`src/rtl/mem_arbiter_pkg.sv`:
```
// Shared types for the instruction/data memory port arbiter.
package mem_arbiter_pkg;

    typedef logic [31:0] rv32i_word;
    typedef logic [3:0]  rv32i_mem_wmask;

    typedef enum logic [1:0] {
        IDLE,
        SERVE_I,
        SERVE_D
    } arb_state_t;

endpackage

```
`src/rtl/mem_arbiter.sv`:
```
// Arbitrates one memory port between fetch (read-only) and the data stage (read/write).
// Data side wins, but fetch is forced in after STARVE_LIMIT consecutive data grants.
module mem_arbiter
    import mem_arbiter_pkg::*;
#(
    parameter int unsigned STARVE_LIMIT = 4
) (
    input  logic           clk,
    input  logic           rst,
    input  logic           i_read,
    input  rv32i_word      i_addr,
    output rv32i_word      i_rdata,
    output logic           i_resp,
    input  logic           d_read,
    input  logic           d_write,
    input  rv32i_mem_wmask d_wmask,
    input  rv32i_word      d_addr,
    input  rv32i_word      d_wdata,
    output rv32i_word      d_rdata,
    output logic           d_resp,
    output logic           mem_read,
    output logic           mem_write,
    output rv32i_mem_wmask mem_byte_enable,
    output rv32i_word      mem_address,
    output rv32i_word      mem_wdata,
    input  logic           mem_resp,
    input  rv32i_word      mem_rdata,
    output logic           busy
);

    localparam logic [3:0] Limit = 4'(STARVE_LIMIT);

    arb_state_t     state_q, state_d;
    logic [3:0]     starve_cnt_q, starve_cnt_d;
    logic           is_write_q, is_write_d;
    rv32i_word      addr_q, addr_d;
    rv32i_word      wdata_q, wdata_d;
    rv32i_mem_wmask wmask_q, wmask_d;
    rv32i_word      i_rdata_q, d_rdata_q;
    logic           d_pending, d_wins;

    assign d_pending = d_read | d_write;
    assign d_wins    = d_pending && ((starve_cnt_q < Limit) || !i_read);

    always_comb begin
        state_d      = state_q;
        starve_cnt_d = starve_cnt_q;
        is_write_d   = is_write_q;
        addr_d       = addr_q;
        wdata_d      = wdata_q;
        wmask_d      = wmask_q;
        unique case (state_q)
            IDLE: begin
                if (d_wins) begin
                    state_d = SERVE_D;
                    // Only count data grants that actually made a fetch wait.
                    if (i_read) begin
                        starve_cnt_d = (starve_cnt_q < Limit) ? starve_cnt_q + 4'd1 : Limit;
                    end else begin
                        starve_cnt_d = '0;
                    end
                    is_write_d = d_write;
                    addr_d     = d_addr;
                    wdata_d    = d_wdata;
                    wmask_d    = d_wmask;
                end else if (i_read) begin
                    state_d      = SERVE_I;
                    starve_cnt_d = '0;
                    is_write_d   = 1'b0;
                    addr_d       = i_addr;
                    wdata_d      = '0;
                    wmask_d      = '0;
                end
            end
            SERVE_I, SERVE_D: begin
                if (mem_resp) begin
                    state_d = IDLE;
                end
            end
            default: state_d = IDLE;
        endcase
    end

    always_ff @(posedge clk) begin
        if (rst) begin
            state_q      <= IDLE;
            starve_cnt_q <= '0;
            is_write_q   <= 1'b0;
            addr_q       <= '0;
            wdata_q      <= '0;
            wmask_q      <= '0;
            i_rdata_q    <= '0;
            d_rdata_q    <= '0;
        end else begin
            state_q      <= state_d;
            starve_cnt_q <= starve_cnt_d;
            is_write_q   <= is_write_d;
            addr_q       <= addr_d;
            wdata_q      <= wdata_d;
            wmask_q      <= wmask_d;
            if (i_resp) begin
                i_rdata_q <= mem_rdata;
            end
            if (d_resp) begin
                d_rdata_q <= mem_rdata;
            end
        end
    end

    // Responses are suppressed during reset so an aborted access never completes.
    assign i_resp = !rst && (state_q == SERVE_I) && mem_resp;
    assign d_resp = !rst && (state_q == SERVE_D) && mem_resp;
    assign i_rdata = i_resp ? mem_rdata : i_rdata_q;
    assign d_rdata = d_resp ? mem_rdata : d_rdata_q;

    assign mem_read        = (state_q == SERVE_I) || ((state_q == SERVE_D) && !is_write_q);
    assign mem_write       = (state_q == SERVE_D) && is_write_q;
    assign mem_address     = addr_q;
    assign mem_wdata       = wdata_q;
    assign mem_byte_enable = wmask_q;
    assign busy            = (state_q != IDLE);

    d_rw_exclusive: assert property (@(posedge clk) disable iff (rst) !(d_read && d_write));

endmodule

```
`config.mk`:
```
export PLATFORM = ihp-sg13g2
export DESIGN_NAME = mem_arbiter
export DESIGN_NICKNAME = d
export VERILOG_FILES = /design/src/rtl/mem_arbiter_pkg.sv /design/src/rtl/mem_arbiter.sv
export SDC_FILE = /design/constraint.sdc
export NUM_CORES = 1
export LEC_CHECK = 0
export BUFFER_PORTS_ARGS = -buffer_cell sg13g2_buf_2
export CAP_MARGIN = 20
export CORE_MARGIN = 17
export CORE_UTILIZATION = 26
export CTS_BUF_LIST = sg13g2_buf_16
export DETAILED_ROUTE_END_ITERATION = 8
export MAX_ROUTING_LAYER = Metal4
export SYNTH_ARGS = -nofsm -noshare
export SYNTH_HDL_FRONTEND = slang
export SYNTH_SLANG_ARGS = --single-unit
export TNS_END_PERCENT = 50
```
`constraint.sdc`:
```
create_clock -name clk -period 1.3 [get_ports clk]
set_clock_uncertainty 0.05 [all_clocks]
set_input_delay 0.39 -clock clk [delete_from_list [all_inputs] [get_ports clk]]
set_output_delay 0.39 -clock clk [all_outputs]
set_load 0.01 [all_outputs]
```
== After elaboration in Yosys (flattened, before gate mapping) ==
Cells that the tools add are included.
Widths: inputs -> output; s select.

* Memory bits (writable): 0
* Word-level logic and storage cells: 50
* Memory bits (read-only): 0
* Flip-flop bits (word level): 139
* Latch bits: 0
* Output and inout bits: 137
* Memories: 0

* $add $sub $neg: 1
* Div/mod/pow operators: 0
* Multiplexer cells: 17
* Shift operators: 0
* Equal/unequal tests: 4
* Reduce and logical (&&, ||, !) cells: 18
* Bitwise gates (word level): 1
* $mul: 0
* Order comparisons: 1

{| class="wikitable"
|+ Operator list
! operator !! count
|-
| $mux 32 || 6
|-
| $mux 4 || 5
|-
| $logic_and 1x1->1 || 7
|-
| $mux 2 || 3
|-
| $add 4x1->4 const B || 1
|-
| $lt 4x3->1 const B || 1
|-
| $pmux 2 s2 || 1
|-
| $reduce_and 2->1 || 2
|-
| $reduce_bool 2->1 || 2
|-
| $logic_not 1->1 || 3
|-
| $ne 3x3->1 const B || 1
|-
| $eq 2x1->1 const B || 1
|-
| $eq 2x2->1 const B || 1
|-
| $logic_not 2->1 || 1
|-
| $logic_or 1x1->1 || 2
|-
| $mux 1 || 2
|-
| $ne 2x2->1 const B || 1
|-
| $reduce_or 2->1 || 1
|-
| $or 1x1->1 || 1
|}

== Logic depth before layout (Yosys ltp) ==
Gate-level depths: netlist (run 1).

* Depth in word-level cells: 5
* Mapped depth: 8

== Worst setup path after synthesis (run 1) ==
Ideal clock, no wire load.

* Path kind: input-to-output
* Start point: input port rst
* End point: output port i_rdata[22]
* Path buffers: 3
* Arrival: 0.983 ns
* Data required time: 0.860 ns
* Stages: 5
* Slack: -0.123 ns
* Path through: buf_1 -> nor4_2 -> buf_4 -> buf_8 -> mux2_1

* Cells in the longest elaborated chain, start to end: 4

{| class="wikitable"
|+ Ends and longest elaborated chain
! what !! line !! source
|-
| start, declared || mem_arbiter.sv:9 || <nowiki>input logic rst,</nowiki>
|-
| $logic_not 1->1 || mem_arbiter.sv:111 || <nowiki>assign i_resp = !rst && (state_q == SERVE_I) && mem_resp;</nowiki>
|-
| $logic_and 1x1->1 (2 in a row) || mem_arbiter.sv:111 ||
|-
| named net i_resp || mem_arbiter.sv:13 || <nowiki>output logic i_resp,</nowiki>
|-
| $mux 32 || - ||
|-
| end, declared || mem_arbiter.sv:12 || <nowiki>output rv32i_word i_rdata,</nowiki>
|}

The timed path passes the listed nets, and every way through them passes these cells.

== Worst setup path after layout (run 1) ==
* Start point: register state_q[0]
* End point: output port d_rdata[14]

* Cells in the longest elaborated chain, start to end: 4

{| class="wikitable"
|+ Ends and longest elaborated chain
! what !! line !! source
|-
| start, declared || mem_arbiter.sv:33 || <nowiki>arb_state_t state_q, state_d;</nowiki>
|-
| start signal, assigned || mem_arbiter.sv:95 || <nowiki>state_q <= state_d;</nowiki>
|-
| $eq 2x2->1 || mem_arbiter.sv:112 || <nowiki>assign d_resp = !rst && (state_q == SERVE_D) && mem_resp;</nowiki>
|-
| $logic_and 1x1->1 (2 in a row) || mem_arbiter.sv:112 ||
|-
| $mux 32 || - ||
|-
| end, declared || mem_arbiter.sv:19 || <nowiki>output rv32i_word d_rdata,</nowiki>
|}

Every way passes these cells.

==> results of run 1 <==
==> logic make-up (layout without fill, tap and decap cells) <==
group	count (synthesis)	after routing	share of synthesized area, %
simple gates	154	154	11.3
flops	138	138	58.9
compound gates	109	109	10.8
buf+inv	89	512	8.72
mux	65	65	10.3
other cells	1	138	0.0632
==> sequential cells by signal (all words and copies together), names as in the netlist <==
register,cells
d_rdata_q,32
i_rdata_q,32
is_write_q,1
mem_address,32
mem_byte_enable,4
mem_wdata,32
starve_cnt_q,3
state_q,2
==> path summary, 6_finish.rpt <==
path / from / to / slack (ps) / depth (start not counted)
worst max-delay path: state_q[0] / d_rdata[14] / -370 / 7
worst min-delay path: d_addr[17] / mem_address[17] / 240 / 3
worst max register to register: state_q[0] / d_rdata_q[3] / 30 / 10
worst min register to register: mem_address[17] / mem_address[17] / 250 / 2
==> placed cells by master (no fill, tap or decap), drive strengths merged <==
cell type / netlist / routed
a21oi: 36 / 36
a221oi: 33 / 33
a22oi: 37 / 37
and2: 2 / 2
and3: 1 / 1
buf: 50 / 463
dfrbpq: 138 / 138
inv: 39 / 49
mux2: 65 / 65
nand2: 37 / 37
nand2b: 1 / 1
nand3: 3 / 3
nand3b: 1 / 1
nor2: 38 / 38
nor2b: 65 / 65
nor3: 2 / 2
nor4: 2 / 2
o21ai: 3 / 3
or2: 1 / 1
or4: 1 / 1
tiehi: 1 / 138
==> layer usage <==
layer,track usage (%),vias up,share of wire [%]
Metal5,-,-,0
Metal4,0,0,1.1
Metal3,10.4,56,47
Metal2,14.3,2527,52
Metal1,-,2995,-
==> area by class of cell <==
| type | count | area [um^2] | share of cell area (%) |
|---|---|---|---|
| clock inverters | 10 | 54.4 | 0.300 |
| flip-flops and latches | 138 | 6760 | 37.3 |
| inverters | 39 | 218 | 1.20 |
| clock buffers | 49 | 2220 | 12.3 |
| repair buffers | 414 | 4150 | 22.9 |
| tie cells | 138 | 1000 | 5.52 |
| multi-input cells | 328 | 3730 | 20.6 |
==> through the flow <==
stage                     setup slack, ps  std cells  cell area [um^2]
after floorplan                     -86.9        693             12600
after detailed placement             -358       1035             15500
after global placement               -327       1035             15500
after CTS                            -389       1106             18000
after global routing                 -488       1116             18100
final                                -368       1116             18100
==> timing repair <==
item / in CTS / in global routing
resized for setup: 15 / 8
hold endpoints to repair: 0 / 0
pin swaps: 2 / 1
endpoints found under the setup margin: 69 / 79
setup buffers: 12 / 10
==> power by group through the flow <==
stage / Clock [mW] / Combinational (mW) / Sequential, mW
after floorplan: 0 / 0.579 / 6.18
after detailed placement: 0 / 1.15 / 6.16
after global routing: 7.65 / 1.29 / 6.14
after global placement: 0 / 1.14 / 6.16
after CTS: 7.44 / 1.17 / 6.13
final: 7.34 / 1.18 / 6.12
==> tightest hold or removal path: cells and delay by family <==
| kind | cells | cell delay, ps |
|---|---|---|
| AO/OA/AOI/OAI | 1 | 50 |
| buffers and inverters | 1 | 60 |
| AND/OR/NAND/NOR | 1 | 30 |
==> flow_metrics.py, run 1 <==
metrics = {
    "outcome": {
        "outcome": "finished, violations left",
        "violations": "max-fanout violations, negative setup slack",
    },
    "worst_setup_path": {
        "crit_family": "buffers and inverters",
        "crit_fanout": 8,
        "critPathMaxStageDelay_ps": 190,
        "cp_num_buf_inv": 4,
        "cp-start-kind": "flip-flop",
        "cp_common_cell": "buf_8",
        "crit_chain": "buf_8 > nor2b_2 > nand3b_1 > buf_8 > buf_4 > mux2_1 > buf_2",
        "arrival_ps": 1230,
        "worstSetupPathType": "reg -> out",
        "worst-endpoint-required_ps": 860,
        "endpoint_kind": "primary output",
        "cp_slowest_cell": "dfrbpq_2",
    },
    "sta": {
        "drv_fanout": 1,
        "slew_headroom_pct": 89.4,
        "fin_ws_ps": -368,
        "timing.setup.tns_ps": -22620,
        "finalHoldViolations": 0,
        "finalCritPeriodShare_pct": 128,
        "drv_slew": 0,
        "worst_pin_slew_ps": 266,
        "rsz0062_at_grt": "true",
        "fmax_mhz": 600,
        "setup_viol": 68,
        "whs_ps": 236,
        "fin_crit_ps": 1670,
    },
    "routing": {
        "routed_wl_um": 28500,
        "wl_metal2_um": 14900,
        "dr_wl_metal4_um": 307,
        "wl_metal3_um": 13300,
        "vias_per_cell": 5.00,
        "route.detailed.drc": 0,
        "drtIter0Drc": 210,
        "wire_per_inst_um": 25.6,
        "num_vias": 5578,
        "antenna_left": 0,
        "firstDrtPassIters": 4,
    },
    "layout": {
        "post-route-util_pct": 41.6,
        "nets": 1246,
        "nFillCells": 2633,
        "drive_above_1_share_pct": 34.5,
        "diodes": 0,
        "area_growth_pct": 57.9,
    },
    "global_route": {
        "grt-ovfl-total": 0,
        "antenna_found_initial": 0,
        "grt_pass1_vias": 6122,
        "grt_usage_pct": 8.43,
        "grt_max_degree": 17,
        "grt_pass1_wl_um": 41800,
    },
    "die": {
        "die_w_um": 244,
        "rows": 55,
        "die-height_um": 244,
        "ioPinCount": 275,
        "initial_core_util_pct": 26.3,
        "tap_cells": 0,
        "design.die.area_um2": 59600,
        "core_um2": 43600,
    },
    "clock_network": {
        "cts_max_level": 5,
        "cts_root_buf": "buf_16",
        "cts_tree": "built",
        "cts_buffer_depth": 3,
        "ctsHoldBuffers": 0,
        "cts.clk_slew.worst_paths_ps": 20,
        "numCtsBuffers": 49,
        "clk_latency_ps": 280,
        "numClockSinks": 138,
    },
    "synthesis": {
        "synthesis.area_um2": 11500,
        "ys_seq_area_share_pct": 58.9,
        "synth_common_cells": "dfrbpq_1 (138), mux2_1 (65), nor2b_1 (64)",
        "ys_warn_count": 1,
        "ys_types": 29,
        "synth_area_leaders": "dfrbpq_1 (59%), mux2_1 (10%), nor2b_1 (5.1%)",
        "synthMostInstantiatedCell": "dfrbpq_1",
        "synth_top_area_share_pct": 58.9,
        "synth_largest_area_cell": "dfrbpq_1",
        "ys.flop_type": "dfrbpq_1",
        "syn-instance-count": 556,
        "avgSynthCellArea_um2": 20.7,
        "ys_ff_latch": 138,
    },
    "pwr": {
        "ir_drop_mv": 12.2,
        "pwr-share-seq_pct": 41.8,
        "power_density_nw_per_um2": 807,
        "power.total_mw": 14.6,
        "power_frac_clock_pct": 50.1,
        "power_frac_comb_pct": 8.0,
        "p_sw_mw": 2.52,
        "leakagePower_nw": 1750,
        "p_sw_share_pct": 17.2,
        "p_int_mw": 12.1,
    },
    "flow_run": {
        "max_cap_viol_count": 0,
    },
    "hold_path": {
        "hp-class": "in -> reg",
    },
    "placed_design": {
        "place_hpwl_um": 23000,
        "portBuffers": 274,
        "place.gp.congestion": 0.701,
    },
}
Power figures use the tool's default switching activity.
==> inputs of run 2 (changes only) <==
==> constraint.sdc (replaced) <==
create_clock -name clk -period 2 [get_ports clk]
set_clock_uncertainty 0.05 [all_clocks]
set_input_delay 0.6 -clock clk [delete_from_list [all_inputs] [get_ports clk]]
set_output_delay 0.6 -clock clk [all_outputs]
set_load 0.01 [all_outputs]
==> flow_metrics.py, run 2 (same netlist as run 1, synthesis figures left out) <==
metrics = {
    "outcome": {
        "outcome": "finished, violations left",
        "violations": "max-fanout violations, negative setup slack",
    },
    "die": {
        "core_um2": 43600,
        "tap_cells": 0,
        "die-height_um": 244,
        "initial_core_util_pct": 26.3,
        "die_w_um": 244,
        "rows": 55,
        "design.die.area_um2": 59600,
        "ioPinCount": 275,
    },
    "global_route": {
        "busiest_layer": "Metal2",
        "grt_use_metal4_pct": 0,
        "use_metal2_pct": 14.8,
        "grtUsagemetal3_pct": 10.8,
        "grt_pass1_vias": 6062,
        "grt_pass1_wl_um": 42700,
        "grt_max_degree": 17,
        "grt_usage_pct": 8.73,
        "grt-ovfl-total": 0,
        "antenna_found_initial": 0,
    },
    "layout": {
        "post-route-util_pct": 40.9,
        "nets": 1230,
        "drive_above_1_share_pct": 32.2,
        "diodes": 0,
        "mostFrequentLayoutCells": "buf_2 (278), tiehi (138), dfrbpq_1 (136)",
        "final_common_cell": "buf_2",
        "seqCellArea_um2": 6760,
        "area_growth_pct": 55.4,
        "nFillCells": 2652,
        "multiInputGateArea_um2": 3720,
    },
    "clock_network": {
        "cts_tree": "built",
        "cts_buffer_depth": 3,
        "cts_max_level": 5,
        "numCtsBuffers": 49,
        "cts_root_buf": "buf_16",
        "cts.clk_slew.worst_paths_ps": 20,
        "clk_latency_ps": 300,
        "numClockSinks": 138,
    },
    "sta": {
        "slew_headroom_pct": 86.0,
        "worst_pin_slew_ps": 350,
        "rsz0062_at_grt": "true",
        "drv_fanout": 1,
        "drv_slew": 0,
        "fin_crit_ps": 2020,
        "finalCritPeriodShare_pct": 101,
        "timing.setup.tns_ps": -69.0,
        "finalHoldViolations": 0,
        "fmax_mhz": 496,
        "setup_viol": 12,
        "fin_ws_ps": -16.4,
    },
    "routing": {
        "firstDrtPassIters": 4,
        "antenna_left": 0,
        "drtIter0Drc": 197,
        "routed_wl_um": 29000,
        "route.detailed.drc": 0,
        "num_vias": 5514,
        "vias_per_cell": 5.01,
        "wl_metal2_um": 15000,
        "dr_wl_metal4_um": 225,
        "wl_metal3_um": 13900,
        "wire_per_inst_um": 26.4,
    },
    "pwr": {
        "ir_drop_mv": 5.98,
        "power_density_nw_per_um2": 530,
        "leakagePower_nw": 1750,
    },
    "worst_setup_path": {
        "crit_fanout": 8,
        "worst-endpoint-required_ps": 1350,
        "cp-start-kind": "input pin",
        "endpoint_kind": "primary output",
        "arrival_ps": 1370,
        "worstSetupPathType": "in -> out",
    },
    "placed_design": {
        "portBuffers": 274,
        "place.gp.congestion": 0.717,
        "place_hpwl_um": 22900,
    },
    "hold_path": {
        "hp-class": "reg -> reg",
    },
    "flow_run": {
        "max_cap_viol_count": 0,
    },
}
## run 2: cell types whose count changed in the layout (fill, tap and decap cells not counted), sizes merged
cell and delta:
buf -16
## run 2: what timing repair did
item | CTS | global route
pin swaps | 1 | 2
setup endpoints to repair | 56 | 62
setup buffers | 18 | 12
hold buffers | 0 | 0
gates resized for setup | 13 | 7
## run 2: worst max-delay path: stages
cell,delay [ps]
buf_16,50
inv_8,20
nor4_2,170
buf_8,150
buf_16,90
mux2_1,170
buf_2,100
## run 2: routing by layer
layer | vias to the layer above | part of all wire (%)
Metal5 | - | 0
Metal2 | 2496 | 52
Metal3 | 49 | 48
Metal1 | 2969 | -
Metal4 | 0 | 0.77
## run 2: final cells by class
cell class / count / share of cell area [%]
clock inverters: 10 / 0.305
inverters: 39 / 1.27
multi-input cells: 328 / 20.8
clock buffers: 49 / 12.5
repair buffers: 398 / 21.6
flip-flops and latches: 138 / 37.9
tie cells: 138 / 5.61
## run 2: worst paths after layout
kind	start	endpoint	slack, ps	depth (start not counted)
worst max-delay path	mem_resp	i_rdata[29]	-20	7
worst min-delay path	state_q[0]	state_q[1]	240	1
worst max register to register	state_q[1]	i_rdata_q[19]	750	8
worst min register to register	state_q[0]	state_q[1]	240	1
## run 2: power breakdown
part / switching, mW / internal, mW
combinational: 0.367 / 0.333
sequential: 0.0482 / 3.93
clock: 1.22 / 3.56
total: 1.63 / 7.82
## run 2: stage by stage
stage               power (mW)  cells  cell area [um^2]  setup slack [ps]  hold WS [ps]
floorplan                 4.39    693             12500               157           230
global placement          4.67   1011             15100             -22.6           240
detailed placement        4.68   1011             15100             -57.9           246
CTS                       9.53   1088             17700             -18.5           253
global route              9.78   1100             17800             -92.7           254
finish                    9.46   1100             17800             -16.4           241
==> inputs of run 3 (changes only) <==
--- a/config.mk
+++ b/config.mk
@@ -7,7 +7,7 @@
 export LEC_CHECK = 0
 export BUFFER_PORTS_ARGS = -buffer_cell sg13g2_buf_2
 export CAP_MARGIN = 20
-export CORE_MARGIN = 17
+export CORE_MARGIN = 20
 export CORE_UTILIZATION = 26
 export CTS_BUF_LIST = sg13g2_buf_16
 export DETAILED_ROUTE_END_ITERATION = 8
==> flow_metrics.py, run 3 (same netlist as run 1, synthesis figures left out) <==
metrics = {
    "routing": {
        "wl_metal2_um": 14600,
        "antenna_left": 0,
        "dr_wl_metal4_um": 386,
        "firstDrtPassIters": 4,
        "routed_wl_um": 29800,
        "vias_per_cell": 4.95,
        "drtIter0Drc": 207,
        "wl_metal3_um": 14800,
        "num_vias": 5454,
        "wire_per_inst_um": 27.1,
        "route.detailed.drc": 0,
    },
    "clock_network": {
        "cts_buffer_depth": 3,
        "numClockSinks": 138,
        "clk_latency_ps": 280,
        "numCtsBuffers": 49,
        "cts_root_buf": "buf_16",
        "cts_tree": "built",
        "cts.clk_slew.worst_paths_ps": 20,
        "cts_max_level": 5,
    },
    "flow_run": {
        "max_cap_viol_count": 0,
    },
    "worst_setup_path": {
        "cp_num_buf_inv": 4,
        "cp_common_cell": "buf_16",
        "arrival_ps": 1340,
        "cp-start-kind": "input pin",
        "worst-endpoint-required_ps": 1350,
        "crit_fanout": 8,
        "endpoint_kind": "primary output",
        "worstSetupPathType": "in -> out",
        "crit_family": "buffers and inverters",
        "critPathMaxStageDelay_ps": 170,
        "crit_chain": "buf_16 > nor4_2 > buf_8 > buf_16 > mux2_1 > buf_2",
        "cp_slowest_cell": "mux2_1",
    },
    "hold_path": {
        "hp-class": "reg -> reg",
    },
    "placed_design": {
        "place.gp.congestion": 0.712,
        "placed_area_um2": 15100,
        "placed_cells": 1017,
        "place_hpwl_um": 24000,
        "portBuffers": 274,
        "dp_slack_ps": -118,
    },
    "sta": {
        "slew_headroom_pct": 87.1,
        "finalCritPeriodShare_pct": 99.6,
        "fmax_mhz": 502,
        "rsz0062_at_grt": "true",
        "fin_ws_ps": 8.76,
        "finalHoldViolations": 0,
        "fin_crit_ps": 1990,
        "drv_fanout": 1,
        "whs_ps": 237,
        "worst_pin_slew_ps": 323,
        "drv_slew": 0,
        "setup_viol": 0,
        "timing.setup.tns_ps": 0,
    },
    "layout": {
        "post-route-util_pct": 41.6,
        "stdcell_area_um2": 17800,
        "diodes": 0,
        "drive_above_1_share_pct": 32.1,
        "final_common_cell": "buf_2",
        "area_growth_pct": 55.0,
        "instances_no_fill": 1101,
        "mostFrequentLayoutCells": "buf_2 (281), tiehi (138), dfrbpq_1 (136)",
        "nets": 1231,
    },
    "pwr": {
        "power_frac_clock_pct": 50.5,
        "leakagePower_nw": 1700,
        "ir_drop_mv": 9.53,
        "power_density_nw_per_um2": 531,
        "power.total_mw": 9.45,
        "p_sw_share_pct": 17.2,
        "power_frac_comb_pct": 7.4,
        "p_int_mw": 7.83,
        "pwr-share-seq_pct": 42.1,
        "p_sw_mw": 1.62,
    },
    "global_route": {
        "grt-ovfl-total": 0,
        "grt_max_degree": 17,
        "grt_pass1_wl_um": 43100,
        "grt_pass1_vias": 6071,
        "antenna_found_initial": 0,
        "grt_usage_pct": 8.55,
    },
    "die": {
        "design.die.area_um2": 62600,
        "die_w_um": 250,
        "ioPinCount": 275,
        "core_um2": 42800,
        "rows": 54,
        "tap_cells": 0,
        "die-height_um": 250,
        "initial_core_util_pct": 26.8,
    },
    "outcome": {
        "violations": "max-fanout violations",
        "outcome": "finished, violations left",
    },
}
run 3: cell types whose count changed in the layout (fill, tap and decap cells not counted), sizes merged:
cell,delta
buf,+1
run 3: power groups by stage:
stage,sequential [mW],combinational [mW],clock [mW]
2_1_floorplan,4.02,0.371,0
3_3_place_gp,4.00,0.678,0
3_5_place_dp,4.00,0.681,0
4_1_cts,3.98,0.696,4.85
5_1_grt,3.99,0.776,5.00
6_report,3.98,0.698,4.77
run 3: worst paths after layout:
path,startpoint,end,slack [ps],cells after the start
max,rst,i_rdata[15],9,6
max reg2reg,state_q[0],i_rdata_q[3],680,9
min reg2reg,state_q[0],state_q[1],240,1
min,state_q[0],state_q[1],240,1
run 3: worst register-to-register path, delay by kind of cell, from the launching register on:
kind | cells | stage delay, ps
and+or+nand+nor | 2 | 250
buffers and inverters | 6 | 530
muxes | 1 | 160
DFF | 1 | 210
run 3: final cells by class:
| class | instances | area [um^2] |
|---|---|---|
| fill | 2635 | 25000 |
| sequential | 138 | 6760 |
| timing repair buffer | 399 | 3830 |
| multi-input combinational | 328 | 3720 |
| clock buffer | 49 | 2220 |
| tie | 138 | 1000 |
| inverter | 39 | 214 |
| clock inverter | 10 | 54.4 |
run 3: what timing repair did:
action,4_1_cts,5_1_grt
gates resized for setup,19,4
setup endpoints to repair,50,63
setup buffers,14,11
hold buffers,0,0
pin swaps,1,1
run 3: layer usage:
metal | GRT usage [%] | share of wire (%) | vias to the layer above
Metal1 | - | - | 2972
Metal2 | 13.6 | 49 | 2426
Metal3 | 11.3 | 50 | 56
Metal4 | 0 | 1.3 | 0
Metal5 | - | 0 | -
